## src/rtl/b_to_g_counter.sv

```systemverilog
// Binary up/down counter with a registered Gray view of the same count.
// Both views load from one next-value so they never disagree, even for a single cycle.
module b_to_g_counter #(
    parameter int WIDTH = 4
) (
    input  logic             clk,
    input  logic             rst,
    input  logic             en,
    input  logic             up,
    input  logic             load,
    input  logic [WIDTH-1:0] load_val,
    output logic [WIDTH-1:0] bin_out,
    output logic [WIDTH-1:0] gray_out,
    output logic             tc,
    output logic             wrap
);

    logic [WIDTH-1:0] r_bin;
    logic [WIDTH-1:0] r_gray;
    logic             r_wrap;
    logic [WIDTH-1:0] w_next;
    logic             w_at_top;
    logic             w_at_bottom;
    logic             w_tc;

    function automatic logic [WIDTH-1:0] bin2gray(input logic [WIDTH-1:0] b);
        return b ^ (b >> 1);
    endfunction

    always_comb begin
        w_next      = up ? (r_bin + WIDTH'(1)) : (r_bin - WIDTH'(1));
        w_at_top    = (r_bin == {WIDTH{1'b1}});
        w_at_bottom = (r_bin == '0);
        w_tc        = en & ~load & (up ? w_at_top : w_at_bottom);
    end

    // w_tc already folds in load and en, so it is exactly the next wrap pulse.
    always_ff @(posedge clk) begin
        if (rst) begin
            r_bin  <= '0;
            r_gray <= '0;
            r_wrap <= 1'b0;
        end else begin
            r_wrap <= w_tc;
            if (load) begin
                r_bin  <= load_val;
                r_gray <= bin2gray(load_val);
            end else if (en) begin
                r_bin  <= w_next;
                r_gray <= bin2gray(w_next);
            end
        end
    end

    assign bin_out  = r_bin;
    assign gray_out = r_gray;
    assign tc       = w_tc;
    assign wrap     = r_wrap;

endmodule

```

## config.mk

```make
export PLATFORM = ihp-sg13g2
export DESIGN_NAME = b_to_g_counter
export DESIGN_NICKNAME = d
export VERILOG_FILES = /design/src/rtl/b_to_g_counter.sv
export SDC_FILE = /design/constraint.sdc
export NUM_CORES = 1
export LEC_CHECK = 0
export BUFFER_PORTS_ARGS = -buffer_cell sg13g2_buf_2
export CAP_MARGIN = 20
export CORE_AREA = 25 25 88 91
export CTS_BUF_LIST = sg13g2_buf_16
export CTS_CLUSTER_SIZE = 8
export DETAILED_ROUTE_END_ITERATION = 10
export DIE_AREA = 0 0 113 116
export SETUP_SLACK_MARGIN = 0.05
export SLEW_MARGIN = 20
export SYNTH_ARGS = -nofsm -noshare
export SYNTH_HDL_FRONTEND = slang
export SYNTH_SLANG_ARGS = --single-unit
```

## constraint.sdc

```tcl
create_clock -name clk -period 1.2 [get_ports clk]
set_input_delay 0.12 -clock clk [delete_from_list [all_inputs] [get_ports clk]]
set_output_delay 0.12 -clock clk [all_outputs]
set_load 0.03 [all_outputs]
```

==> Word-level counts from Yosys, hierarchy flattened <==
Index checks and enable logic that the tools add are counted.
{ "totals": {"ff_bits": 9, "in_bits": 9, "word_cells": 19} }
{ "classes": {"add_sub_neg": 2, "n_eq_ne": 1, "n_mux": 6, "bitwise_logic": 5, "reduce_logical": 2} }
{ "ops": {"columns": ["cell", "count"], "rows": [
  ["4-bit 2-to-1 mux", 5],
  ["4-bit by 3-bit bitwise XOR with 4-bit output", 2],
  ["4-bit by 1-bit adder with 4-bit output, second input constant", 1],
  ["4-bit equality test, second input constant", 1],
  ["4-bit zero test", 1],
  ["4-bit by 1-bit subtractor with 4-bit output, second input constant", 1],
  ["1-bit AND", 2],
  ["2-bit nonzero test", 1],
  ["1-bit 2-to-1 mux", 1],
  ["1-bit inverter", 1]
]} }

==> Depth between registers and ports, before layout <==
Gate-level depths: netlist of the first run.
{ "depth": {"depth_word": 5, "ltp_mapped": 6, "mapped_depth_nobuf": 5} }

==> Worst setup path before layout of the first run <==
OpenSTA, ideal clock, no wires.
{ "synth_path": {"path_kind": "register to output", "startpoint": "register r_bin[1] (netlist: bin_out[1])", "endpoint": "output tc", "arrival_ns": 0.965, "required_time_ns": 1.080, "path_slack_ns": 0.115, "path_stages_with_launch": 6, "n_path_buf": 1, "cell_sequence": "dfrbpq_1 > buf_16 > and4_2 > and2_1 > a21oi_1 > nor2_1"} }
{ "synth_via": {"elab_chain_cells": 3, "word_cells_on_any_way": 4} }
{ "synth_lines": {"columns": ["item", "line_no", "text"], "rows": [
  ["from (decl)", "18", "logic [WIDTH-1:0] r_bin;"],
  ["from (signal assigned)", "46", "r_bin <= load_val;"],
  ["from (signal assigned)", "49", "r_bin <= w_next;"],
  ["4-bit equality test or 4-bit zero test (tied branches)", "32, 33", null],
  ["1-bit 2-to-1 mux (*)", "34", "w_tc = en & ~load & (up ? w_at_top : w_at_bottom);"],
  ["1-bit AND (*)", "34", null],
  ["to (decl)", "14", "output logic tc,"]
]} }
Mark *: on every way between the ends. The rest lies on a longest branch, timed or not.

==> Worst setup path after layout of the first run <==
{ "layout_path": {"startpoint": "register r_bin[0] (netlist: bin_out[0])", "endpoint": "output tc"} }
Same word-level chain as after synthesis.

==> metrics, run 1 <==
Final setup viols 0; proportion of synthesized chip area in sequential cells 29.3%; Critical Path Fanout Max 8; clock tree from TritonCTS built; initial core utilization 33.3%; Setup Skew 0.000772 ns; transition at the pin with the smallest max-transition slack 0.180 ns; tap cell count 0; overall via count from detail_route 726; highest metal used Metal5; Cell Chain, Critical Path and4_2 > and2_1 > a21oi_1 > nor2_1 > buf_2; number of instances resized during post-cts repair 0; maximum number of pins on one net before global-route repair 9; Post-Synthesis Cells 91; Metal4 routed WL 128 um; footprint of the multi-input gates 735 um^2; number of nets still failing antenna checks after routing 0; number of warning messages in the yosys log 1; number of buffers on the longest clock path 2; Setup Fix Bufs, Post-CTS 0; register area 396 um^2; die height 116 um; average routed wire per standard cell 24.0 um; result of the run complete, no violations; Slowest cell on crit path sg13g2_dfrbpq_1; H-Tree Level Count 1; setup repair after global routing missed its margin false; share of layout cells above drive strength 1 24.8%; Total Negative Setup Slacks 0 ns; die outline area 13100 um^2; crit end category output port; smallest hold slack 0.148 ns; number of max-fanout violations in the final report 0; clock-pin slew on the worst setup and hold paths 0.02 ns; number of distinct standard cells referenced by the synthesized netlist 29; power per cell area 646 nW/um^2; number of placement rows 17; routed length on Metal3 1040 um; Leak 156 nW; number of antenna violations at the first check in global routing 0; Die X 113 um; register bit total from synthesis 8; Core Region 4010 um^2; shortest clock period the worst path allows after layout 1.08 ns; CP peak stage delay 0.26 ns; required arrival time at the worst endpoint 1.08 ns; Routed WL 2900 um; per-instance average area after synthesis 14.7 um^2; Metal2 layer wirelength in the final routing 1690 um; Post-DP HPWL 2210 um; overflow left after global routing 0; gpl congestion 0.478; maximum resistive drop on vdd 3.85 mV; final-report hold violation count 0; data arrival time of the critical path 0.96 ns; Fillers 275; worst slew margin relative to its limit 92.8%; worst hold path type input port to flop; summed instance area of the synthesized netlist 1340 um^2; total DRC errors in the routed layout 0; area delta synth->final 18.7%; post-DR vias/cell 6.00; wire length of the first global-routing pass 4670 um; number of top-level pins 19; crit path kind flop to output port; clock root buffer master sg13g2_buf_16; clock sink count 8; max frequency 928 MHz; number of global-route vias before repair 709; clock network latency to the later pin of the worst-skew pair 0.12 ns; final worst path period share 89.8%; CP startpoint kind flop; max-slew violations 0; First DRT Iteration DRCs 125; Diodes inserted 0; number of buffers created by CTS 3; combined global-route utilization of all metal layers 3.31%; Final nets 132; Detailed Routing Iterations Pass 1 4; # Max-Cap Violations 0; post-cts hold buffer count 0; count of input and output buffers 18
-- critical path, delay by kind of cell, from the launching register on --
kind	cells	cell delay, ns
AND/OR/NAND/NOR	3	0.39
flip-flops	1	0.26
buffers and inverters	1	0.13
AO/OA/AOI/OAI	1	0.05
-- placed cells by master, fill, tap and decap left out, types with 2 or more instances in the layout --
cell type | synthesis | final
sg13g2_nand4_1 | 2 | 2
sg13g2_o21ai_1 | 7 | 7
sg13g2_dfrbpq_1 | 8 | 6
sg13g2_a21oi_1 | 11 | 11
sg13g2_xnor2_1 | 7 | 7
sg13g2_inv_2 | 2 | 2
sg13g2_tiehi | 1 | 8
sg13g2_buf_16 | 2 | 3
sg13g2_nor2_1 | 10 | 10
sg13g2_buf_2 | 0 | 19
sg13g2_and2_1 | 3 | 3
sg13g2_buf_1 | 1 | 9
sg13g2_nor3_1 | 3 | 3
sg13g2_a221oi_1 | 2 | 2
sg13g2_dfrbpq_2 | 0 | 2
sg13g2_nand2_1 | 8 | 8
sg13g2_inv_1 | 2 | 2
sg13g2_nand3b_1 | 5 | 5
sg13g2_nor4_2 | 1 | 2
sg13g2_nand2b_1 | 2 | 2
-- metrics by stage --
step | setup slack [ns] | power [W] | std cells | instance area (um^2) | util (%)
finish | 0.122 | 0.00103 | 121 | 1590 | 39.6
global route | 0.0528 | 0.00107 | 121 | 1590 | 39.6
CTS | 0.0744 | 0.00103 | 121 | 1570 | 39.2
detailed placement | 0.163 | 0.000565 | 118 | 1440 | 35.8
global placement | 0.178 | 0.000563 | 118 | 1440 | 35.8
floorplan | 0.115 | 0.000538 | 98 | 1390 | -
-- state kept, by name, indices dropped and copies added, names as in the netlist --
signal	flops
bin_out	4
gray_out	3
wrap	1
-- where the power goes --
part	switching, W	internal, W	total, W
Clock	0.0000945	0.000363	0.000457
Sequential	0.0000152	0.000387	0.000402
Combinational	0.0000992	0.0000665	0.000166
-- layout make-up --
| class | instances | area share, % |
|---|---|---|
| Timing Repair Buffer | 28 | 15.0 |
| Clock buffer | 3 | 8.57 |
| Inverter | 4 | 1.60 |
| Sequential cell | 8 | 24.9 |
| Multi-Input combinational cell | 70 | 46.3 |
| Tie cell | 8 | 3.66 |
-- kinds of logic (layout without fill, tap and decap cells) --
kind of cell	after synthesis	after routing	share of synthesized area, %
compound gates	20	20	14.4
xor+xnor	8	8	8.68
buf+inv	12	35	16.0
flops	8	8	29.3
mux	1	1	1.36
other cells	1	8	0.543
simple gates	41	41	29.7
-- Yosys cell counts, drive strengths merged --
library cell | instances | area, um^2
a21oi | 11 | 99.8
a221oi | 2 | 29.0
and2 | 3 | 27.2
and3 | 1 | 12.7
and4 | 1 | 16.3
buf | 8 | 189
dfrbpq | 8 | 392
inv | 4 | 25.4
mux2 | 1 | 18.1
nand2 | 8 | 58.1
nand2b | 2 | 18.1
nand3 | 1 | 9.07
nand3b | 5 | 63.5
nand4 | 2 | 21.8
nor2 | 10 | 72.6
nor2b | 1 | 9.07
nor3 | 4 | 43.5
nor4 | 2 | 32.7
o21ai | 7 | 63.5
or3 | 1 | 12.7
tiehi | 1 | 7.26
xnor2 | 7 | 102
xor2 | 1 | 14.5
-- layer usage --
layer	GRT usage, %	up-vias
Metal3	4.00	33
Metal2	9.70	317
Metal5	0	-
Metal1	-	369
Metal4	0.141	7
-- final timing paths --
kind | from | endpoint | slack [ns] | depth (start not counted)
hold reg to reg | gray_out[2] | gray_out[2] | 0.32 | 2
setup reg to reg | bin_out[0] | gray_out[2] | 0.14 | 5
hold / removal | rst | gray_out[0] | 0.15 | 2
setup / recovery | bin_out[0] | tc | 0.12 | 5
Note: power is estimated with default switching activity, not from simulation.
==> run 2, diff against run 1 <==
--- a/config.mk
+++ b/config.mk
@@ -5,6 +5,7 @@
 export SDC_FILE = /design/constraint.sdc
 export NUM_CORES = 1
 export LEC_CHECK = 0
+export ABC_AREA = 1
 export BUFFER_PORTS_ARGS = -buffer_cell sg13g2_buf_2
 export CAP_MARGIN = 20
 export CORE_AREA = 25 25 88 91
==> run 2 against run 1 <==
Compared with the run above:
- wire length decreased by 17%
- setup slack improved by 0.071 ns
- fmax increased by 7.1%
- non-clock buffer count decreased by 9
- count of clock-buffer cells in the layout unchanged
- critical path type is now flop to flop
- largest power group unchanged
==> metrics, run 2 <==
result of the run complete, no violations; clock tree from TritonCTS built; number of cell instances on the worst register-to-register path 9; most used standard cell by instance count after synthesis sg13g2_nand2_1; number of nets still failing antenna checks after routing 0; data arrival time of the critical path 1.01 ns; number of global-route vias before repair 607; gpl congestion 0.482; Final setup viols 0; number of instances resized during post-cts repair 0; H-Tree Level Count 1; register bit total from synthesis 8; Detailed Routing Iterations Pass 1 4; die outline area 13100 um^2; Total Negative Setup Slacks 0 ns; r2r endpoint gray_out[2]; final-report hold violation count 0; total instance count after detailed placement 117; die height 116 um; number of antenna violations at the first check in global routing 0; number of flip-flops in the largest register 4; post-cts hold buffer count 0; wire length of the first global-routing pass 3740 um; largest cells by area after synthesis sg13g2_dfrbpq_1 (35%), sg13g2_nand2_1 (13%), sg13g2_a21oi_1 (8.9%); commonest cells after routing, fill and taps aside sg13g2_nand2_1 (20), sg13g2_buf_2 (18), sg13g2_a21oi_1 (11); number of buffers on the longest clock path 2; clock root buffer master sg13g2_buf_16; number of placement rows 17; Setup Skew 0.000535 ns; number of max-fanout violations in the final report 0; cell type with the largest total area after synthesis sg13g2_dfrbpq_1; post-DR vias/cell 5.13; crit path kind flop to flop; Critical Path Fanout Max 5; register area 392 um^2; worst slew margin relative to its limit 92.2%; setup repair after global routing missed its margin false; tap cell count 0; per-instance average area after synthesis 12.1 um^2; area share of the leading cell type in the synthesized netlist 34.9%; number of standard cells in the layout, taps in and fillers out 120; clock-pin slew on the worst setup and hold paths 0.02 ns; most instantiated flip-flop cell in the synthesis netlist sg13g2_dfrbpq_1; required arrival time at the worst endpoint 1.20 ns; combined global-route utilization of all metal layers 2.76%; Register-to-Register Setup Slack 0.19 ns; # Max-Cap Violations 0; overall via count from detail_route 616; critical path launch point bin_out[1]; Post-DP HPWL 2050 um; top post-synthesis cells by count sg13g2_nand2_1 (20), sg13g2_a21oi_1 (11), sg13g2_inv_1 (9); number of buffers created by CTS 3; First DRT Iteration DRCs 38; number of top-level pins 19; Diodes inserted 0; capturing element of the worst setup path gray_out[2]; Core Region 4010 um^2; overflow left after global routing 0; Setup Fix Bufs, Post-CTS 0; number of distinct standard cells referenced by the synthesized netlist 21; CP startpoint kind flop; count of input and output buffers 18; Post-Synthesis Cells 93; Leak 165 nW; most common cell after layout, fill and taps aside sg13g2_nand2_1; proportion of synthesized chip area in sequential cells 34.9%; share of layout cells above drive strength 1 30.0%; maximum number of pins on one net before global-route repair 7; maximum resistive drop on vdd 2.26 mV; initial core utilization 28.0%; number of warning messages in the yosys log 1; smallest hold slack 0.162 ns; footprint of the multi-input gates 613 um^2; total DRC errors in the routed layout 0; launching point of the worst reg2reg path bin_out[1]; final worst path period share 83.9%; clock network latency to the later pin of the worst-skew pair 0.12 ns; power per cell area 703 nW/um^2; max-slew violations 0; Final nets 131; max frequency 994 MHz; crit end category flop; shortest clock period the worst path allows after layout 1.01 ns; Fillers 279; summed instance area of the synthesized netlist 1120 um^2; Post-Route Utilization 36.4%; clock sink count 8; Routed WL 2400 um; Die X 113 um; worst hold path type input port to flop; average routed wire per standard cell 20.0 um; area delta synth->final 29.9%; transition at the pin with the smallest max-transition slack 0.195 ns
## run 2: cell type report
cell class              count  share of cell area [%]
clock buffers               3                    9.33
inverters                  14                    6.09
multi-input cells          68                    42.0
flip-flops and latches      8                    26.9
tie cells                   8                    3.98
repair buffers             19                    11.7
## run 2: critical path, cell delays in order, from the launching register on
cell,delay (ns)
sg13g2_dfrbpq_1,0.26
sg13g2_inv_4,0.06
sg13g2_nor2_1,0.07
sg13g2_a21oi_2,0.06
sg13g2_nand2_2,0.05
sg13g2_nand2_2,0.05
sg13g2_xnor2_1,0.11
sg13g2_nand2_1,0.05
sg13g2_nor2b_1,0.13
sg13g2_nor2b_2,0.04
## run 2: how the worst min path moves through the flow
stage / start / cells past startpoint / to / slack, ns
global route: rst / 2 / wrap / 0.18
finish: rst / 2 / bin_out[0] / 0.16
detailed placement: rst / 2 / bin_out[0] / 0.29
CTS: rst / 2 / bin_out[0] / 0.16
floorplan: rst / 1 / bin_out[0] / 0.17
global placement: rst / 2 / bin_out[2] / 0.29
## run 2: through the flow
stage          cell area [um^2]  worst slack [ns]  total power, W
3_5_place_dp               1320             0.202        0.000574
4_1_cts                    1460             0.190         0.00104
3_3_place_gp               1320             0.214        0.000572
5_1_grt                    1460             0.134         0.00107
2_1_floorplan              1170             0.232        0.000522
6_report                   1460             0.194         0.00103
## run 2: per-layer routing
layer / GRT usage, % / routed length (um)
Metal5: 0 / 0
Metal4: 0 / 27
Metal3: 4.84 / 1140
Metal2: 6.29 / 1230
## run 2: kinds of logic (layout without fill, tap and decap cells)
logic type / after synthesis / after routing / share of synthesized area, %
AND/OR/NAND/NOR: 48 / 48 / 36.0
AO/OA/AOI/OAI: 16 / 16 / 13.4
buffers and inverters: 16 / 36 / 9.85
flip-flops: 8 / 8 / 34.9
XOR/XNOR: 4 / 4 / 5.17
other: 1 / 8 / 0.646
## run 2: report_power, final
| part | switching, W | internal [W] | total, W |
|---|---|---|---|
| Sequential | 0.0000133 | 0.000389 | 0.000402 |
| Clock | 0.0000928 | 0.000363 | 0.000456 |
| Combinational | 0.000105 | 0.0000629 | 0.000168 |
| Total | 0.000212 | 0.000814 | 0.00103 |
==> run 3, diff against run 2 <==
==> constraint.sdc (replaced) <==
create_clock -name clk -period 0.81 [get_ports clk]
set_input_delay 0.081 -clock clk [delete_from_list [all_inputs] [get_ports clk]]
set_output_delay 0.081 -clock clk [all_outputs]
set_load 0.03 [all_outputs]
==> run 3 against run 2 <==
Compared with the run above:
- largest power group unchanged
- non-clock buffer count is 20 higher
- count of clock-buffer cells in the layout stayed put
- first-iteration DRC count down 34%
- power increased by 55%
- clock power increased by 48%
- setup slack worse by 0.32 ns
- design area is 16% higher
- core utilization rose by 5.9 points
- sequential share of layout area decreased by 3.4 points
- the run now ends with setup timing unresolved
==> metrics, run 3 (synthesis gave the netlist of run 2 again) <==
result of the run complete, but fails checks; violated checks setup timing; clock tree from TritonCTS built; overall via count from detail_route 669; highest metal used Metal4; combined global-route utilization of all metal layers 3.01%; total non-filler cell area in the finished layout 1690 um^2; final worst path period share 116%; required arrival time at the worst endpoint 0.81 ns; number of global-route vias before repair 754; final-report hold violation count 0; clock root buffer master sg13g2_buf_16; number of placement rows 17; number of standard cells in the layout, taps in and fillers out 141; max frequency 1070 MHz; crit path kind flop to flop; H-Tree Level Count 1; wire length of the first global-routing pass 4300 um; initial core utilization 28.0%; number of top-level pins 19; post-cts hold buffer count 0; shortest clock period the worst path allows after layout 0.937 ns; count of input and output buffers 18; total instance count after detailed placement 132; die height 116 um; data arrival time of the critical path 0.94 ns; Clk network pwr share 42.5%; Diodes inserted 0; number of max-fanout violations in the final report 0; number of nets still failing antenna checks after routing 0; maximum resistive drop on vdd 5.86 mV; most common cell after layout, fill and taps aside sg13g2_buf_2; Metal4 routed WL 11 um; sw power 0.000336 W; average routed wire per standard cell 18.5 um; crit end category flop; First DRT Iteration DRCs 25; Metal2 layer wirelength in the final routing 1360 um; Core Region 4010 um^2; gpl congestion 0.487; commonest cells after routing, fill and taps aside sg13g2_buf_2 (20), sg13g2_buf_1 (18), sg13g2_nand2_1 (17); max-slew violations 0; worst hold path type input port to flop; transition at the pin with the smallest max-transition slack 0.159 ns; Seq pwr share 37.5%; worst slew margin relative to its limit 93.7%; number of buffers on the longest clock path 2; tap cell count 0; maximum number of pins on one net before global-route repair 8; Detailed Routing Iterations Pass 1 4; number of buffers created by CTS 3; routed length on Metal3 1240 um; Routed WL 2600 um; die outline area 13100 um^2; Die X 113 um; power per cell area 937 nW/um^2; number of flip-flops in the largest register 4; clock-pin slew on the worst setup and hold paths 0.02 ns; Critical Path Fanout Max 3; fraction of power spent switching nets 21.2%; area delta synth->final 50.9%; Post-Route Utilization 42.3%; smallest setup slack after layout -0.127 ns; share of total power in combinational logic 20.1%; overflow left after global routing 0; Post-DP HPWL 2150 um; Final setup viols 6; number of antenna violations at the first check in global routing 0; smallest hold slack 0.133 ns; internal power component 0.00125 W; Leak 154 nW; clock sink count 8; Final nets 151; Setup Skew 0.00100 ns; setup repair after global routing missed its margin true; placed instance area 1450 um^2; share of layout cells above drive strength 1 38.3%; CP startpoint kind flop; post-DR vias/cell 4.74; total DRC errors in the routed layout 0; # Max-Cap Violations 0; clock network latency to the later pin of the worst-skew pair 0.12 ns
==> run 3: cell count changes in the layout (fill, tap and decap cells not counted), moves of 3 or more <==
cell	before	now
sg13g2_a21oi_1	11	8
sg13g2_a21oi_2	1	4
sg13g2_buf_1	1	18
sg13g2_dfrbpq_1	8	5
sg13g2_dfrbpq_2	0	3
sg13g2_nand2_1	20	17
sg13g2_nand2_2	6	9
sg13g2_nor3_1	3	0
sg13g2_nor3_2	0	3
==> run 3: critical path, stage by stage (launching register included) <==
cell and delay (ns):
sg13g2_dfrbpq_2 0.19, sg13g2_inv_4 0.03, sg13g2_nand2_2 0.04, sg13g2_a21oi_2 0.09, sg13g2_xnor2_1 0.14, sg13g2_inv_2 0.07
sg13g2_nor2_2 0.05, sg13g2_nand2_1 0.05, sg13g2_nor2b_2 0.10, sg13g2_nor2b_2 0.04
==> run 3: final timing paths <==
path / depth (start not counted) / slack (ns) / endpoint / startpoint
hold / removal: 2 / 0.13 / wrap / rst
setup / recovery: 9 / -0.13 / gray_out[2] / bin_out[1]
hold reg to reg: 2 / 0.33 / gray_out[0] / gray_out[0]
setup reg to reg: 9 / -0.13 / gray_out[2] / bin_out[1]
==> run 3: final cells by class <==
cell class | count | area [um^2]
timing repair buffer | 39 | 336
clock buffer | 3 | 136
fill | 264 | 2320
tie | 8 | 58.1
sequential | 8 | 397
clock inverter | 1 | 5.44
inverter | 14 | 88.9
multi-input combinational | 68 | 673
==> run 3: what timing repair did <==
item,4_1_cts,5_1_grt
setup endpoints to repair,8,8
gates resized for setup,5,8
hold endpoints to repair,0,0
setup buffers,7,2
pin swaps,9,8
==> run 3: power groups by stage <==
stage               clock network, W  logic, W  registers, W
floorplan                          0  0.000148      0.000629
global placement                   0  0.000281      0.000601
detailed placement                 0  0.000287      0.000601
CTS                         0.000684  0.000309      0.000596
global route                0.000706  0.000358      0.000599
finish                      0.000674  0.000319      0.000596
==> run 3: per-layer routing <==
layer	global-route usage [%]	vias up
Metal2	6.58	279
Metal4	0	0
Metal5	0	-
Metal3	5.54	6
Metal1	-	384
==> run 3: through the flow <==
| stage | total power [W] | worst slack, ns | setup TNS [ns] |
|---|---|---|---|
| floorplan | 0.000778 | -0.0764 | -0.144 |
| global placement | 0.000882 | -0.0969 | -0.233 |
| detailed placement | 0.000888 | -0.119 | -0.299 |
| CTS | 0.00159 | -0.125 | -0.572 |
| global route | 0.00166 | -0.220 | -1.16 |
| finish | 0.00159 | -0.127 | -0.550 |
